$ cat src/rtl/button_encoder_pkg.sv
// Shared types and helpers for the button encoder: FSM state encoding,
// button count and index width, one-hot detect and index encode.
package button_encoder_pkg;

  localparam int unsigned NUM_BTN   = 4;
  localparam int unsigned BTN_IDX_W = 2;

  typedef enum logic [1:0] {
    S_IDLE  = 2'd0,
    S_HELD  = 2'd1,
    S_CHORD = 2'd2
  } state_t;

  function automatic logic is_onehot(input logic [NUM_BTN-1:0] v);
    return (v != '0) && ((v & (v - 1'b1)) == '0);
  endfunction

  function automatic logic [BTN_IDX_W-1:0] btn_index(input logic [NUM_BTN-1:0] v);
    logic [BTN_IDX_W-1:0] idx;
    idx = '0;
    for (int unsigned i = 0; i < NUM_BTN; i++) begin
      if (v[i]) idx = BTN_IDX_W'(i);
    end
    return idx;
  endfunction

endpackage

$ cat src/rtl/button_encoder_if.sv
// Button event interface between the encoder (master) and the game FSM (slave).
interface button_encoder_if;
  import button_encoder_pkg::*;

  logic                 btn_valid;
  logic [BTN_IDX_W-1:0] btn_val;
  logic                 btn_held;
  logic                 chord_err;

  modport master (output btn_valid, output btn_val, output btn_held, output chord_err);
  modport slave  (input  btn_valid, input  btn_val, input  btn_held, input  chord_err);

endinterface

$ cat src/rtl/button_encoder_btn_debounce.sv
// Single-button two-flop synchroniser followed by a mismatch-count debouncer.
module btn_debounce #(
  parameter int unsigned DEBOUNCE_CYCLES = 4,
  parameter bit          ACTIVE_LOW      = 1'b0
) (
  input  logic clk_tick,
  input  logic reset,
  input  logic raw,
  output logic deb
);

  localparam logic [3:0] CNT_MAX = 4'(DEBOUNCE_CYCLES - 1);

  logic       sync1;
  logic       sync2;
  logic [3:0] cnt;

  always_ff @(posedge clk_tick or posedge reset) begin
    if (reset) begin
      sync1 <= 1'b0;
      sync2 <= 1'b0;
      deb   <= 1'b0;
      cnt   <= '0;
    end else begin
      sync1 <= raw ^ ACTIVE_LOW;
      sync2 <= sync1;
      // Flip only on the DEBOUNCE_CYCLES-th consecutive disagreeing cycle.
      if (sync2 != deb) begin
        if (cnt == CNT_MAX) begin
          deb <= sync2;
          cnt <= '0;
        end else begin
          cnt <= cnt + 4'd1;
        end
      end else begin
        cnt <= '0;
      end
    end
  end

endmodule

$ cat src/rtl/button_encoder.sv
// Debounces four push-buttons and turns each clean single press into one
// btn_valid pulse with the button index; chords raise chord_err instead.
module button_encoder
  import button_encoder_pkg::*;
#(
  parameter int unsigned DEBOUNCE_CYCLES = 4,
  parameter bit          ACTIVE_LOW      = 1'b0
) (
  input  logic               clk_tick,
  input  logic               reset,
  input  logic [NUM_BTN-1:0] btn_raw,
  button_encoder_if.master   bus,
  output logic [1:0]         state
);

  logic [NUM_BTN-1:0] deb;
  state_t             st;

  for (genvar i = 0; i < NUM_BTN; i++) begin : g_deb
    btn_debounce #(
      .DEBOUNCE_CYCLES (DEBOUNCE_CYCLES),
      .ACTIVE_LOW      (ACTIVE_LOW)
    ) u_deb (
      .clk_tick (clk_tick),
      .reset    (reset),
      .raw      (btn_raw[i]),
      .deb      (deb[i])
    );
  end

  assign bus.btn_held = |deb;
  assign state        = st;

  always_ff @(posedge clk_tick or posedge reset) begin
    if (reset) begin
      st            <= S_IDLE;
      bus.btn_valid <= 1'b0;
      bus.btn_val   <= '0;
      bus.chord_err <= 1'b0;
    end else begin
      bus.btn_valid <= 1'b0;
      bus.chord_err <= 1'b0;
      case (st)
        S_IDLE: begin
          if (is_onehot(deb)) begin
            bus.btn_valid <= 1'b1;
            bus.btn_val   <= btn_index(deb);
            st            <= S_HELD;
          end else if (deb != '0) begin
            bus.chord_err <= 1'b1;
            st            <= S_CHORD;
          end
        end
        S_HELD, S_CHORD: begin
          // Only a full release re-arms; joins and partial releases are ignored.
          if (deb == '0) st <= S_IDLE;
        end
        default: st <= S_IDLE;
      endcase
    end
  end

endmodule

$ cat src/flat_wrapper.sv
// flat-port wrapper written by rule: the top's interface ports become plain ports
module button_encoder_flat import button_encoder_pkg::*;
#(
  parameter int unsigned DEBOUNCE_CYCLES = 4,
  parameter bit          ACTIVE_LOW      = 1'b0
)
  (clk_tick, reset, btn_raw, state, bus_btn_valid, bus_btn_val, bus_btn_held, bus_chord_err);
  button_encoder_if bus_i ();
  input  logic clk_tick;
  input  logic reset;
  input  logic [NUM_BTN-1:0] btn_raw;
  output logic [1:0] state;
  output wire logic [$bits(bus_i.btn_valid)-1:0] bus_btn_valid;
  output wire logic [$bits(bus_i.btn_val)-1:0] bus_btn_val;
  output wire logic [$bits(bus_i.btn_held)-1:0] bus_btn_held;
  output wire logic [$bits(bus_i.chord_err)-1:0] bus_chord_err;
  assign bus_btn_valid = bus_i.btn_valid;
  assign bus_btn_val = bus_i.btn_val;
  assign bus_btn_held = bus_i.btn_held;
  assign bus_chord_err = bus_i.chord_err;
  button_encoder #(.DEBOUNCE_CYCLES(DEBOUNCE_CYCLES), .ACTIVE_LOW(ACTIVE_LOW)) u_core (.clk_tick(clk_tick), .reset(reset), .btn_raw(btn_raw), .bus(bus_i), .state(state));
endmodule
$ cat config.mk
export PLATFORM = asap7
export DESIGN_NAME = button_encoder_flat
export DESIGN_NICKNAME = d
export VERILOG_FILES = /design/src/rtl/button_encoder_pkg.sv /design/src/rtl/button_encoder_if.sv /design/src/rtl/button_encoder_btn_debounce.sv /design/src/rtl/button_encoder.sv /design/src/flat_wrapper.sv
export SDC_FILE = /design/constraint.sdc
export NUM_CORES = 1
export LEC_CHECK = 0
export BUFFER_PORTS_ARGS = -buffer_cell BUFx2_ASAP7_75t_R
export CELL_PAD_IN_SITES_DETAIL_PLACEMENT = 2
export CELL_PAD_IN_SITES_GLOBAL_PLACEMENT = 2
export CORE_ASPECT_RATIO = 1.75
export CORE_MARGIN = 1
export CORE_UTILIZATION = 38
export CORNER = BC
export DETAILED_ROUTE_END_ITERATION = 10
export MAX_ROUTING_LAYER = M5
export PLACE_DENSITY = 0.78
export SLEW_MARGIN = 20
export SYNTH_ARGS = -nofsm -noshare
export SYNTH_HDL_FRONTEND = slang
export SYNTH_SLANG_ARGS = --single-unit
$ cat constraint.sdc
# times in ps, capacitances in fF
create_clock -name clk_tick -period 135 [get_ports clk_tick]
set_input_delay 20.25 -clock clk_tick [delete_from_list [all_inputs] [get_ports clk_tick]]
set_output_delay 20.25 -clock clk_tick [all_outputs]
set_load 5 [all_outputs]
==> results of run 1 <==
## worst min-delay path, stage by stage
cell and delay, ps:
BUFx2 11, INVx1 5, BUFx3 32
## placed cells by master, fill, tap and decap left out, types with 2 or more instances in the layout
cell / n
INVx2: 4
AND3x1: 9
OAI21x1: 2
DFFASRHQNx1: 34
NOR2x1: 8
AOI21x1: 8
OA21x2: 12
AND4x1: 4
AO221x2: 2
TIEHIx1: 34
INVx1: 18
OR4x1: 4
BUFx3: 25
BUFx6f: 12
BUFx2: 23
AO31x2: 2
BUFx4f: 4
XOR2x2: 8
AND2x2: 11
## worst max-delay path by stage
stage,from,endpoint,depth (start not counted)
2_1_floorplan,u_core.g_deb[2].u_deb.deb$_DFFE_PP0P_,u_core.state[1]$_DFFE_PP0P_,4
3_3_place_gp,u_core.g_deb[2].u_deb.deb$_DFFE_PP0P_,u_core.bus.btn_val[0]$_DFFE_PP0P_,4
3_5_place_dp,u_core.g_deb[2].u_deb.deb$_DFFE_PP0P_,u_core.bus.btn_val[0]$_DFFE_PP0P_,4
4_1_cts,u_core.g_deb[2].u_deb.deb$_DFFE_PP0P_,bus_btn_held,4
5_1_grt,u_core.g_deb[2].u_deb.deb$_DFFE_PP0P_,bus_btn_held,4
6_report,u_core.g_deb[2].u_deb.deb$_DFFE_PP0P_,bus_btn_held,4
## layout make-up
class	count	area, um^2
flip-flops and latches	34	12.89
repair buffers	58	5.642
well taps	76	2.216
inverters	23	1.094
clock buffers	8	0.8456
fillers	418	26.86
tie cells	34	1.487
multi-input cells	84	9.914
## where the power goes
group	internal [mW]	switching (mW)	total, mW
clock	0.142	0.131	0.273
sequential	0.402	0.0648	0.467
combinational	0.483	0.374	0.857
total	1.03	0.570	1.60
## logic make-up after synthesis
group,after synthesis,share of synthesized area [%]
simple gates,43,17.13
buf+inv,27,6.356
compound gates,31,16.22
xor+xnor,9,6.053
fa+ha+maj,1,0.5448
other cells,1,0.1816
flops,34,53.51
## state kept, by name (all words and copies together) (netlist names)
name and cells:
u_core.bus.btn_val 2, u_core.bus.btn_valid 1, u_core.bus.chord_err 1, u_core.g_deb.u_deb.cnt 16, u_core.g_deb.u_deb.deb 4, u_core.g_deb.u_deb.sync1 4
u_core.g_deb.u_deb.sync2 4, u_core.state 2
## layer usage
| layer | wire length [um] | up-vias | track usage (%) |
|---|---|---|---|
| M5 | 14 | 0 | 2.895 |
| M3 | 373 | 44 | 17.80 |
| M6 | 0 | 0 | - |
| M1 | - | 636 | - |
| M7 | 0 | - | - |
| M2 | 163 | 961 | 10.49 |
| M4 | 23 | 15 | 2.182 |
## repair_timing
item	CTS	global route
endpoints found under the setup margin	13	23
hold buffers	8	4
pin swaps	11	5
gates resized for setup	25	13
setup buffers	15	8
endpoints found under the hold margin	4	4
## through the flow
step / worst slack [ps] / util [%]
global route: -38.88 / 55.93
global placement: 0.6724 / 48.35
finish: -31.81 / 55.93
detailed placement: -2.473 / 48.35
CTS: -34.71 / 54.16
floorplan: -5.237 / -
==> flow_metrics.env, run 1 <==
export IMPL_status="finished, violations left"
export IMPL_violations="setup timing"
export IMPL_period_needed_ps=166.8
export IMPL_timing_hold_worst_class="input pin to asynchronous set/reset pin"
export IMPL_reg2reg_setup_slack_ps=-21
export IMPL_rows=38
export IMPL_ys_flop_type="DFFASRHQNx1"
export IMPL_drtIter0Drc=26
export IMPL_clk_latency_ps=39
export IMPL_synth_cell_types=27
export IMPL_hold_viol=0
export IMPL_die_height_um=12.53
export IMPL_globalplace_congestion=0.5267
export IMPL_netlist_area_um2=24.09
export IMPL_regToRegEndpoint="u_core.bus.btn_val[0]$_DFFE_PP0P_"
export IMPL_ys_top_cells_by_count="DFFASRHQNx1 (34), INVx1 (23), AND2x2 (12), OA21x2 (12), AND3x1 (9)"
export IMPL_die_area_um2=100.5
export IMPL_synthMostInstantiatedCell="DFFASRHQNx1"
export IMPL_synthArstFlopShare_pct=100.0
export IMPL_grt_pass1_vias=1747
export IMPL_fin_ws_ps=-31.81
export IMPL_cts_max_path_buffers=2
export IMPL_place_inst=276
export IMPL_finalNonFillerCells=317
export IMPL_overflow=0
export IMPL_reg2reg_depth=5
export IMPL_maxCapViolCount=0
export IMPL_cp_top_family="flip-flops"
export IMPL_total_power_mw=1.597
export IMPL_drt_pass1_iterations=2
export IMPL_cts_sinks=34
export IMPL_drt_wirelength_per_cell_um=1.814
export IMPL_relSlewSlack_pct=74.26
export IMPL_ys_seq_area_share_pct=53.51
export IMPL_crit_path_end_kind="output pin"
export IMPL_cp_required_ps=115
export IMPL_cp_data_arrival_time_ps=147
export IMPL_cp_common_cell="BUFx6f"
export IMPL_cp_cell_sequence="BUFx6f, AND3x4, NAND2x2, BUFx6f"
export IMPL_setup_viol=17
export IMPL_final_max_slew_viol_count=0
export IMPL_root_buffer="BUFx2"
export IMPL_synth_warnings=1
export IMPL_skew_ps=3.739
export IMPL_pin_count=13
export IMPL_cp_num_buf_inv=2
export IMPL_num_vias=1656
export IMPL_wirelength_um=575
export IMPL_path_clk_slew_ps=24
export IMPL_final_area_um2=34.09
export IMPL_grtUsageTotal_pct=9.057
export IMPL_h_tree_depth=2
export IMPL_place_area_um2=29.47
export IMPL_rsz0062_at_grt="yes"
export IMPL_fmax_mhz=5995
export IMPL_cts_tree="done"
export IMPL_start_util_pct=39.52
export IMPL_grt_max_degree=35
export IMPL_cp_max_fo=2
export IMPL_max_stage_delay_ps=49
export IMPL_critPathLaunchType="flip-flop"
export IMPL_fin_nets=246
export IMPL_vias_per_cell=5.224
export IMPL_fin_setup_tns_ps=-228.0
export IMPL_fin_crit_sh_pct=123.6
export IMPL_reg2reg_from="u_core.g_deb[2].u_deb.deb$_DFFE_PP0P_"
export IMPL_synth_area_top_cells="DFFASRHQNx1 (54%), XOR2x2 (5.3%), OA21x2 (5.1%), AND2x2 (4.4%), INVx1 (4.2%)"
export IMPL_synth_avg_cell_area_um2=0.1650
export IMPL_drtAntennaViolNets=0
export IMPL_dieWidth_um=8.018
export IMPL_whs_ps=1.343
export IMPL_ir_drop_mv=6.700
export IMPL_synthCells=146
export IMPL_drc=0
export IMPL_synth_seq_cells=34
export IMPL_port_buffers=12
export IMPL_synth_top_area_share_pct=53.51
export IMPL_areaGrowthSynthToFinish_pct=41.53
export IMPL_n_antenna_cell=0
export IMPL_drive_gt1_share_pct=47.30
export IMPL_synth_top_cell_by_area="DFFASRHQNx1"
export IMPL_power_leakage_nw=18.33
export IMPL_numCtsBuffers=5
export IMPL_worstSetupPathType="flip-flop to output pin"
export IMPL_core_area_um2=60.94
export IMPL_dp_hpwl_um=339.7
export IMPL_p_per_area_mw_per_mm2=46860
export IMPL_tightestPinTransition_ps=82.38
export IMPL_grt_pass1_wl_um=839
export IMPL_cp_slowest_cell="DFFASRHQNx1"
Note: power is estimated with default switching activity, not from simulation.
==> inputs of run 2 (changes only) <==
- ABC_AREA: default -> 1
- CORE_UTILIZATION: 38 -> 37
- GPL_ROUTABILITY_DRIVEN: default -> 0
==> run 2 against run 1 <==
- the run still ends with setup timing unresolved
- design area down 6.4%
- first-iteration DRC count is 35% higher
- sequential cell count unchanged
- critical endpoint unchanged
- clock skew shrank 0.78 ps
- fmax increased by 3.8%
- setup slack better by 6.1 ps
- clock power decreased by 3%
- combinational power increased by 26%
==> flow_metrics.env, run 2 <==
export IMPL_ir_drop_mv=8.856
export IMPL_drt_pass1_iterations=3
export IMPL_synth_avg_cell_area_um2=0.1555
export IMPL_netlist_area_um2=23.33
export IMPL_regToRegEndpoint="u_core.bus.btn_val[0]$_DFFE_PP0P_"
export IMPL_fin_nets=241
export IMPL_cp_common_cell="NAND2x2"
export IMPL_synth_warnings=1
export IMPL_whs_ps=2.380
export IMPL_synth_area_top_cells="DFFASRHQNx1 (55%), INVx1 (5.8%), AND3x1 (4.9%), NAND2x1 (4.1%), NOR2x1 (4.1%)"
export IMPL_reg2reg_setup_slack_ps=-25
export IMPL_period_needed_ps=160.7
export IMPL_h_tree_depth=2
export IMPL_synth_seq_cells=34
export IMPL_wl_m4_um=15
export IMPL_synthMostInstantiatedCell="DFFASRHQNx1"
export IMPL_grt_max_degree=35
export IMPL_drtAntennaViolNets=0
export IMPL_port_buffers=12
export IMPL_setup_viol=23
export IMPL_cp_cell_sequence="NAND2x2, INVx4, NAND2x2, BUFx6f"
export IMPL_cts_tree="done"
export IMPL_synth_top_cell_by_area="DFFASRHQNx1"
export IMPL_n_antenna_cell=0
export IMPL_wl_m2_um=154
export IMPL_grt_pass1_wl_um=782
export IMPL_cp_max_fo=2
export IMPL_num_vias=1479
export IMPL_worstHoldEndpoint="u_core.g_deb[3].u_deb.sync1$_DFF_PP0_"
export IMPL_core_area_um2=60.94
export IMPL_grt_pass1_vias=1602
export IMPL_root_buffer="BUFx2"
export IMPL_skew_ps=2.962
export IMPL_ys_top_cells_by_count="DFFASRHQNx1 (34), INVx1 (31), AND3x1 (13)"
export IMPL_overflow=0
export IMPL_power_leakage_nw=15.42
export IMPL_cp_slowest_cell="DFFASRHQNx1"
export IMPL_clk_latency_ps=38
export IMPL_rows=38
export IMPL_cp_top_family="flip-flops"
export IMPL_relSlewSlack_pct=74.17
export IMPL_crit_path_end_kind="output pin"
export IMPL_max_stage_delay_ps=52
export IMPL_die_height_um=12.50
export IMPL_maxUsedRoutingLayer="M5"
export IMPL_cp_required_ps=115
export IMPL_post_place_ws_ps=-14.70
export IMPL_most_common_layout_cells="DFFASRHQNx1 (34), TIEHIx1 (34), BUFx3 (28)"
export IMPL_fin_crit_sh_pct=119.0
export IMPL_timing_hold_worst_class="input pin to flip-flop"
export IMPL_die_area_um2=100.1
export IMPL_min_path_cells=3
export IMPL_fin_setup_tns_ps=-226.7
export IMPL_synthCells=150
export IMPL_critPathLaunchType="flip-flop"
export IMPL_cts_sinks=34
export IMPL_vias_per_cell=4.740
export IMPL_cp_data_arrival_time_ps=140
export IMPL_fmax_mhz=6222
export IMPL_areaGrowthSynthToFinish_pct=36.75
export IMPL_maxCapViolCount=0
export IMPL_rsz0062_at_grt="yes"
export IMPL_regMostFlops="u_core.g_deb.u_deb.cnt"
export IMPL_grtUsageTotal_pct=8.502
export IMPL_cts_max_path_buffers=2
export IMPL_start_util_pct=38.28
export IMPL_wirelength_um=498
export IMPL_reg2reg_depth=7
export IMPL_dieWidth_um=8.002
export IMPL_reg2reg_from="u_core.g_deb[0].u_deb.deb$_DFFE_PP0P_"
export IMPL_violations="setup timing"
export IMPL_ys_flop_type="DFFASRHQNx1"
export IMPL_worstHoldStart="btn_raw[3]"
export IMPL_drive_gt1_share_pct=39.41
export IMPL_drt_wirelength_per_cell_um=1.596
export IMPL_path_clk_slew_ps=23
export IMPL_tightestPinTransition_ps=82.65
export IMPL_m3_length_um=318
export IMPL_fin_ws_ps=-25.71
export IMPL_largest_reg_flops=16
export IMPL_status="finished, violations left"
export IMPL_cp_num_buf_inv=2
export IMPL_synth_top_area_share_pct=55.25
export IMPL_synth_cell_types=26
export IMPL_hold_viol=0
export IMPL_final_max_slew_viol_count=0
export IMPL_drc=0
export IMPL_ys_seq_area_share_pct=55.25
export IMPL_drtIter0Drc=35
export IMPL_p_per_area_mw_per_mm2=59440
export IMPL_pin_count=13
export IMPL_synthArstFlopShare_pct=100.0
export IMPL_worstSetupPathType="flip-flop to output pin"
export IMPL_cp_startpoint="u_core.g_deb[0].u_deb.deb$_DFFE_PP0P_"
export IMPL_dp_hpwl_um=343.7
export IMPL_numCtsBuffers=5
-- run 2: area by class of cell --
cell class	count	area, um^2
clock buffer	8	0.8456
sequential	34	12.89
timing repair buffer	49	4.389
fill	412	29.04
tie	34	1.487
tap	76	2.216
multi-input combinational	79	8.515
inverter	32	1.560
-- run 2: worst max-delay path by stage --
stage,end,slack [ps],cells past startpoint
3_5_place_dp,u_core.bus.btn_val[0]$_DFFE_PP0P_,-15,6
4_1_cts,bus_btn_held,-27,4
2_1_floorplan,u_core.state[0]$_DFFE_PP0P_,-9,6
5_1_grt,bus_btn_held,-31,4
6_report,bus_btn_held,-26,4
3_3_place_gp,u_core.bus.btn_val[0]$_DFFE_PP0P_,-10,6
-- run 2: power by group --
part	leakage [nW]	internal (mW)	switching, mW
Sequential	3.78	0.466	0.0892
Clock	0.641	0.142	0.123
Combinational	11.0	0.540	0.536
Total	15.4	1.15	0.748
-- run 2: cells by family after synthesis --
family	count (synthesis)	synth area share [%]
AO/OA/AOI/OAI	19	9.188
XOR/XNOR	8	5.500
flip-flops	34	55.25
buffers and inverters	36	8.312
other	1	0.1875
AND/OR/NAND/NOR	52	21.56
-- run 2: worst reg2reg max path: stages (launching register included) --
cell	delay [ps]
DFFASRHQNx1	52
NAND2x2	18
BUFx3	19
BUFx3	14
NAND2x1	7
AOI21x1	14
AOI21x1	13
NOR2x2	9
-- run 2: layer usage --
| metal | vias up | global-route usage (%) |
|---|---|---|
| M1 | 593 | - |
| M2 | 840 | 9.903 |
| M3 | 35 | 17.33 |
| M4 | 11 | 1.616 |
| M5 | 0 | 2.290 |
| M6 | 0 | - |
| M7 | - | - |
-- run 2: what timing repair did --
item / in CTS / in global routing
hold endpoints to repair: 4 / 0
gates cloned: 0 / 0
endpoints found under the setup margin: 27 / 27
hold buffers: 8 / 0
resized for setup: 18 / 7
setup buffers: 9 / 5
pin swaps: 10 / 4
-- run 2: through the flow --
stage | instance area, um^2 | utilization [%] | instances | power [mW]
3_3_place_gp | 28.77 | 47.20 | 283 | 1.422
5_1_grt | 31.90 | 52.34 | 312 | 1.967
3_5_place_dp | 28.77 | 47.20 | 283 | 1.454
6_report | 31.90 | 52.34 | 312 | 1.896
4_1_cts | 31.41 | 51.53 | 308 | 1.849
2_1_floorplan | 24.80 | - | 183 | 1.259
==> inputs of run 3 (changes only) <==
- RECOVER_POWER: default -> 25
==> run 3 against run 2 <==
- the run still ends with setup timing unresolved
- hold slack is the same
- largest power group unchanged
- clock skew unchanged
- fmax unchanged
- register-to-register slack about the same
- sequential cell count unchanged
==> flow_metrics.env, run 3 (synthesis results as in run 2) <==
export IMPL_status="finished, violations left"
export IMPL_violations="setup timing"
export IMPL_wirelength_um=498
export IMPL_ir_drop_mv=8.857
export IMPL_switching_power_uw=748.5
export IMPL_relSlewSlack_pct=64.39
export IMPL_grt_pass1_vias=1602
export IMPL_drt_pass1_iterations=3
export IMPL_most_common_layout_cells="DFFASRHQNx1 (34), TIEHIx1 (34), BUFx3 (27)"
export IMPL_grt_max_degree=35
export IMPL_grtUsageTotal_pct=8.502
export IMPL_worstSetupPathType="flip-flop to output pin"
export IMPL_reg2reg_setup_slack_ps=-25
export IMPL_cp_slowest_cell="DFFASRHQNx1"
export IMPL_seqPwrFrac_pct=29.3
export IMPL_fin_ws_ps=-25.71
export IMPL_num_vias=1479
export IMPL_cp_num_buf_inv=2
export IMPL_period_needed_ps=160.7
export IMPL_regMostFlops="u_core.g_deb.u_deb.cnt"
export IMPL_crit_path_end_kind="output pin"
export IMPL_rsz0062_at_grt="yes"
export IMPL_drive_gt1_share_pct=39.41
export IMPL_clk_latency_ps=38
export IMPL_rows=38
export IMPL_cp_required_ps=115
export IMPL_p_per_area_mw_per_mm2=59460
export IMPL_reg2reg_depth=7
export IMPL_reg2reg_from="u_core.g_deb[0].u_deb.deb$_DFFE_PP0P_"
export IMPL_regToRegEndpoint="u_core.bus.btn_val[0]$_DFFE_PP0P_"
export IMPL_critPathLaunchType="flip-flop"
export IMPL_start_util_pct=38.28
export IMPL_fin_crit_sh_pct=119.0
export IMPL_hold_viol=0
export IMPL_utilization_pct=52.32
export IMPL_drc=0
export IMPL_core_area_um2=60.94
export IMPL_min_path_cells=3
export IMPL_skew_ps=2.962
export IMPL_finalNonFillerCells=312
export IMPL_power_internal_mw=1.147
export IMPL_cp_cell_sequence="NAND2x2, INVx4, NAND2x2, BUFx6f"
export IMPL_dp_hpwl_um=343.7
export IMPL_root_buffer="BUFx2"
export IMPL_numCtsBuffers=5
export IMPL_areaGrowthSynthToFinish_pct=36.69
export IMPL_fin_nets=241
export IMPL_port_buffers=12
export IMPL_path_clk_slew_ps=23
export IMPL_grt_pass1_wl_um=782
export IMPL_wl_m2_um=154
export IMPL_m3_length_um=318
export IMPL_tightestPinTransition_ps=113.9
export IMPL_max_stage_delay_ps=52
export IMPL_drtIter0Drc=35
export IMPL_wl_m4_um=15
export IMPL_fmax_mhz=6222
export IMPL_cp_max_fo=2
export IMPL_fin_setup_tns_ps=-226.7
export IMPL_worstHoldStart="btn_raw[3]"
export IMPL_die_height_um=12.50
export IMPL_h_tree_depth=2
export IMPL_drtAntennaViolNets=0
export IMPL_pin_count=13
export IMPL_cp_data_arrival_time_ps=140
export IMPL_cp_common_cell="NAND2x2"
export IMPL_maxCapViolCount=0
export IMPL_overflow=0
export IMPL_dieWidth_um=8.002
export IMPL_final_max_slew_viol_count=0
export IMPL_cp_top_family="flip-flops"
export IMPL_cts_tree="done"
export IMPL_n_antenna_cell=0
export IMPL_clkPwrFrac_pct=14.0
export IMPL_combPwrFrac_pct=56.7
export IMPL_cts_max_path_buffers=2
export IMPL_place_inst=283
export IMPL_timing_hold_worst_class="input pin to flip-flop"
export IMPL_vias_per_cell=4.740
export IMPL_worstHoldEndpoint="u_core.g_deb[3].u_deb.sync1$_DFF_PP0_"
export IMPL_power_leakage_nw=15.39
export IMPL_p_sw_share_pct=39.48
export IMPL_largest_reg_flops=16
export IMPL_die_area_um2=100.1
export IMPL_setup_viol=23
export IMPL_cts_sinks=34
export IMPL_drt_wirelength_per_cell_um=1.596
## run 3: cell types whose count changed in the layout (fill, tap and decap cells not counted)
cell | previous run | this run
BUFx2 | 21 | 22
BUFx3 | 28 | 27
## run 3: worst min-delay path, delay by kind of cell
family                 cells  cell delay, ps
buffers and inverters      3              34
## run 3: area by class of cell
| class | instances | area [um^2] |
|---|---|---|
| clock buffer | 8 | 0.8456 |
| inverter | 32 | 1.560 |
| sequential | 34 | 12.89 |
| timing repair buffer | 49 | 4.374 |
| fill | 413 | 29.06 |
| multi-input combinational | 79 | 8.515 |
| tie | 34 | 1.487 |
| tap | 76 | 2.216 |
## run 3: power groups by stage
stage          sequential [mW]  combinational (mW)  clock (mW)
2_1_floorplan            0.557               0.702           0
3_3_place_gp             0.571               0.851           0
3_5_place_dp             0.580               0.875           0
4_1_cts                  0.554                1.02       0.271
5_1_grt                  0.562                1.12       0.282
6_report                 0.555                1.08       0.265
## run 3: what timing repair did
action	CTS	global route
pin swaps	10	4
endpoints found under the hold margin	4	0
hold buffers	8	0
endpoints found under the setup margin	27	27
cloned	0	0
gates resized for setup	18	7
setup buffers	9	5
## run 3: metal layers
metal | track usage [%] | share of wire, % | vias up
M1 | - | - | 593
M2 | 9.903 | 31 | 840
M3 | 17.33 | 64 | 35
M4 | 1.616 | 3.0 | 11
M5 | 2.290 | 2.0 | 0
M6 | - | 0 | 0
M7 | - | 0 | -
## run 3: per-stage QoR
step	instance area [um^2]	total power, mW	setup WS [ps]	hold slack [ps]
2_1_floorplan	24.80	1.259	-9.120	10.28
3_3_place_gp	28.77	1.422	-9.748	21.33
3_5_place_dp	28.77	1.454	-14.70	21.37
4_1_cts	31.41	1.849	-27.23	1.108
5_1_grt	31.89	1.967	-31.45	0.1728
6_report	31.89	1.896	-25.71	2.380
## run 3: worst max path at each step
stage                                                from                           endpoint  cells past startpoint
floorplan           u_core.g_deb[0].u_deb.deb$_DFFE_PP0P_        u_core.state[0]$_DFFE_PP0P_                      6
global placement    u_core.g_deb[1].u_deb.deb$_DFFE_PP0P_  u_core.bus.btn_val[0]$_DFFE_PP0P_                      6
detailed placement  u_core.g_deb[1].u_deb.deb$_DFFE_PP0P_  u_core.bus.btn_val[0]$_DFFE_PP0P_                      6
CTS                 u_core.g_deb[1].u_deb.deb$_DFFE_PP0P_                       bus_btn_held                      4
global route        u_core.g_deb[0].u_deb.deb$_DFFE_PP0P_                       bus_btn_held                      4
finish              u_core.g_deb[0].u_deb.deb$_DFFE_PP0P_                       bus_btn_held                      4
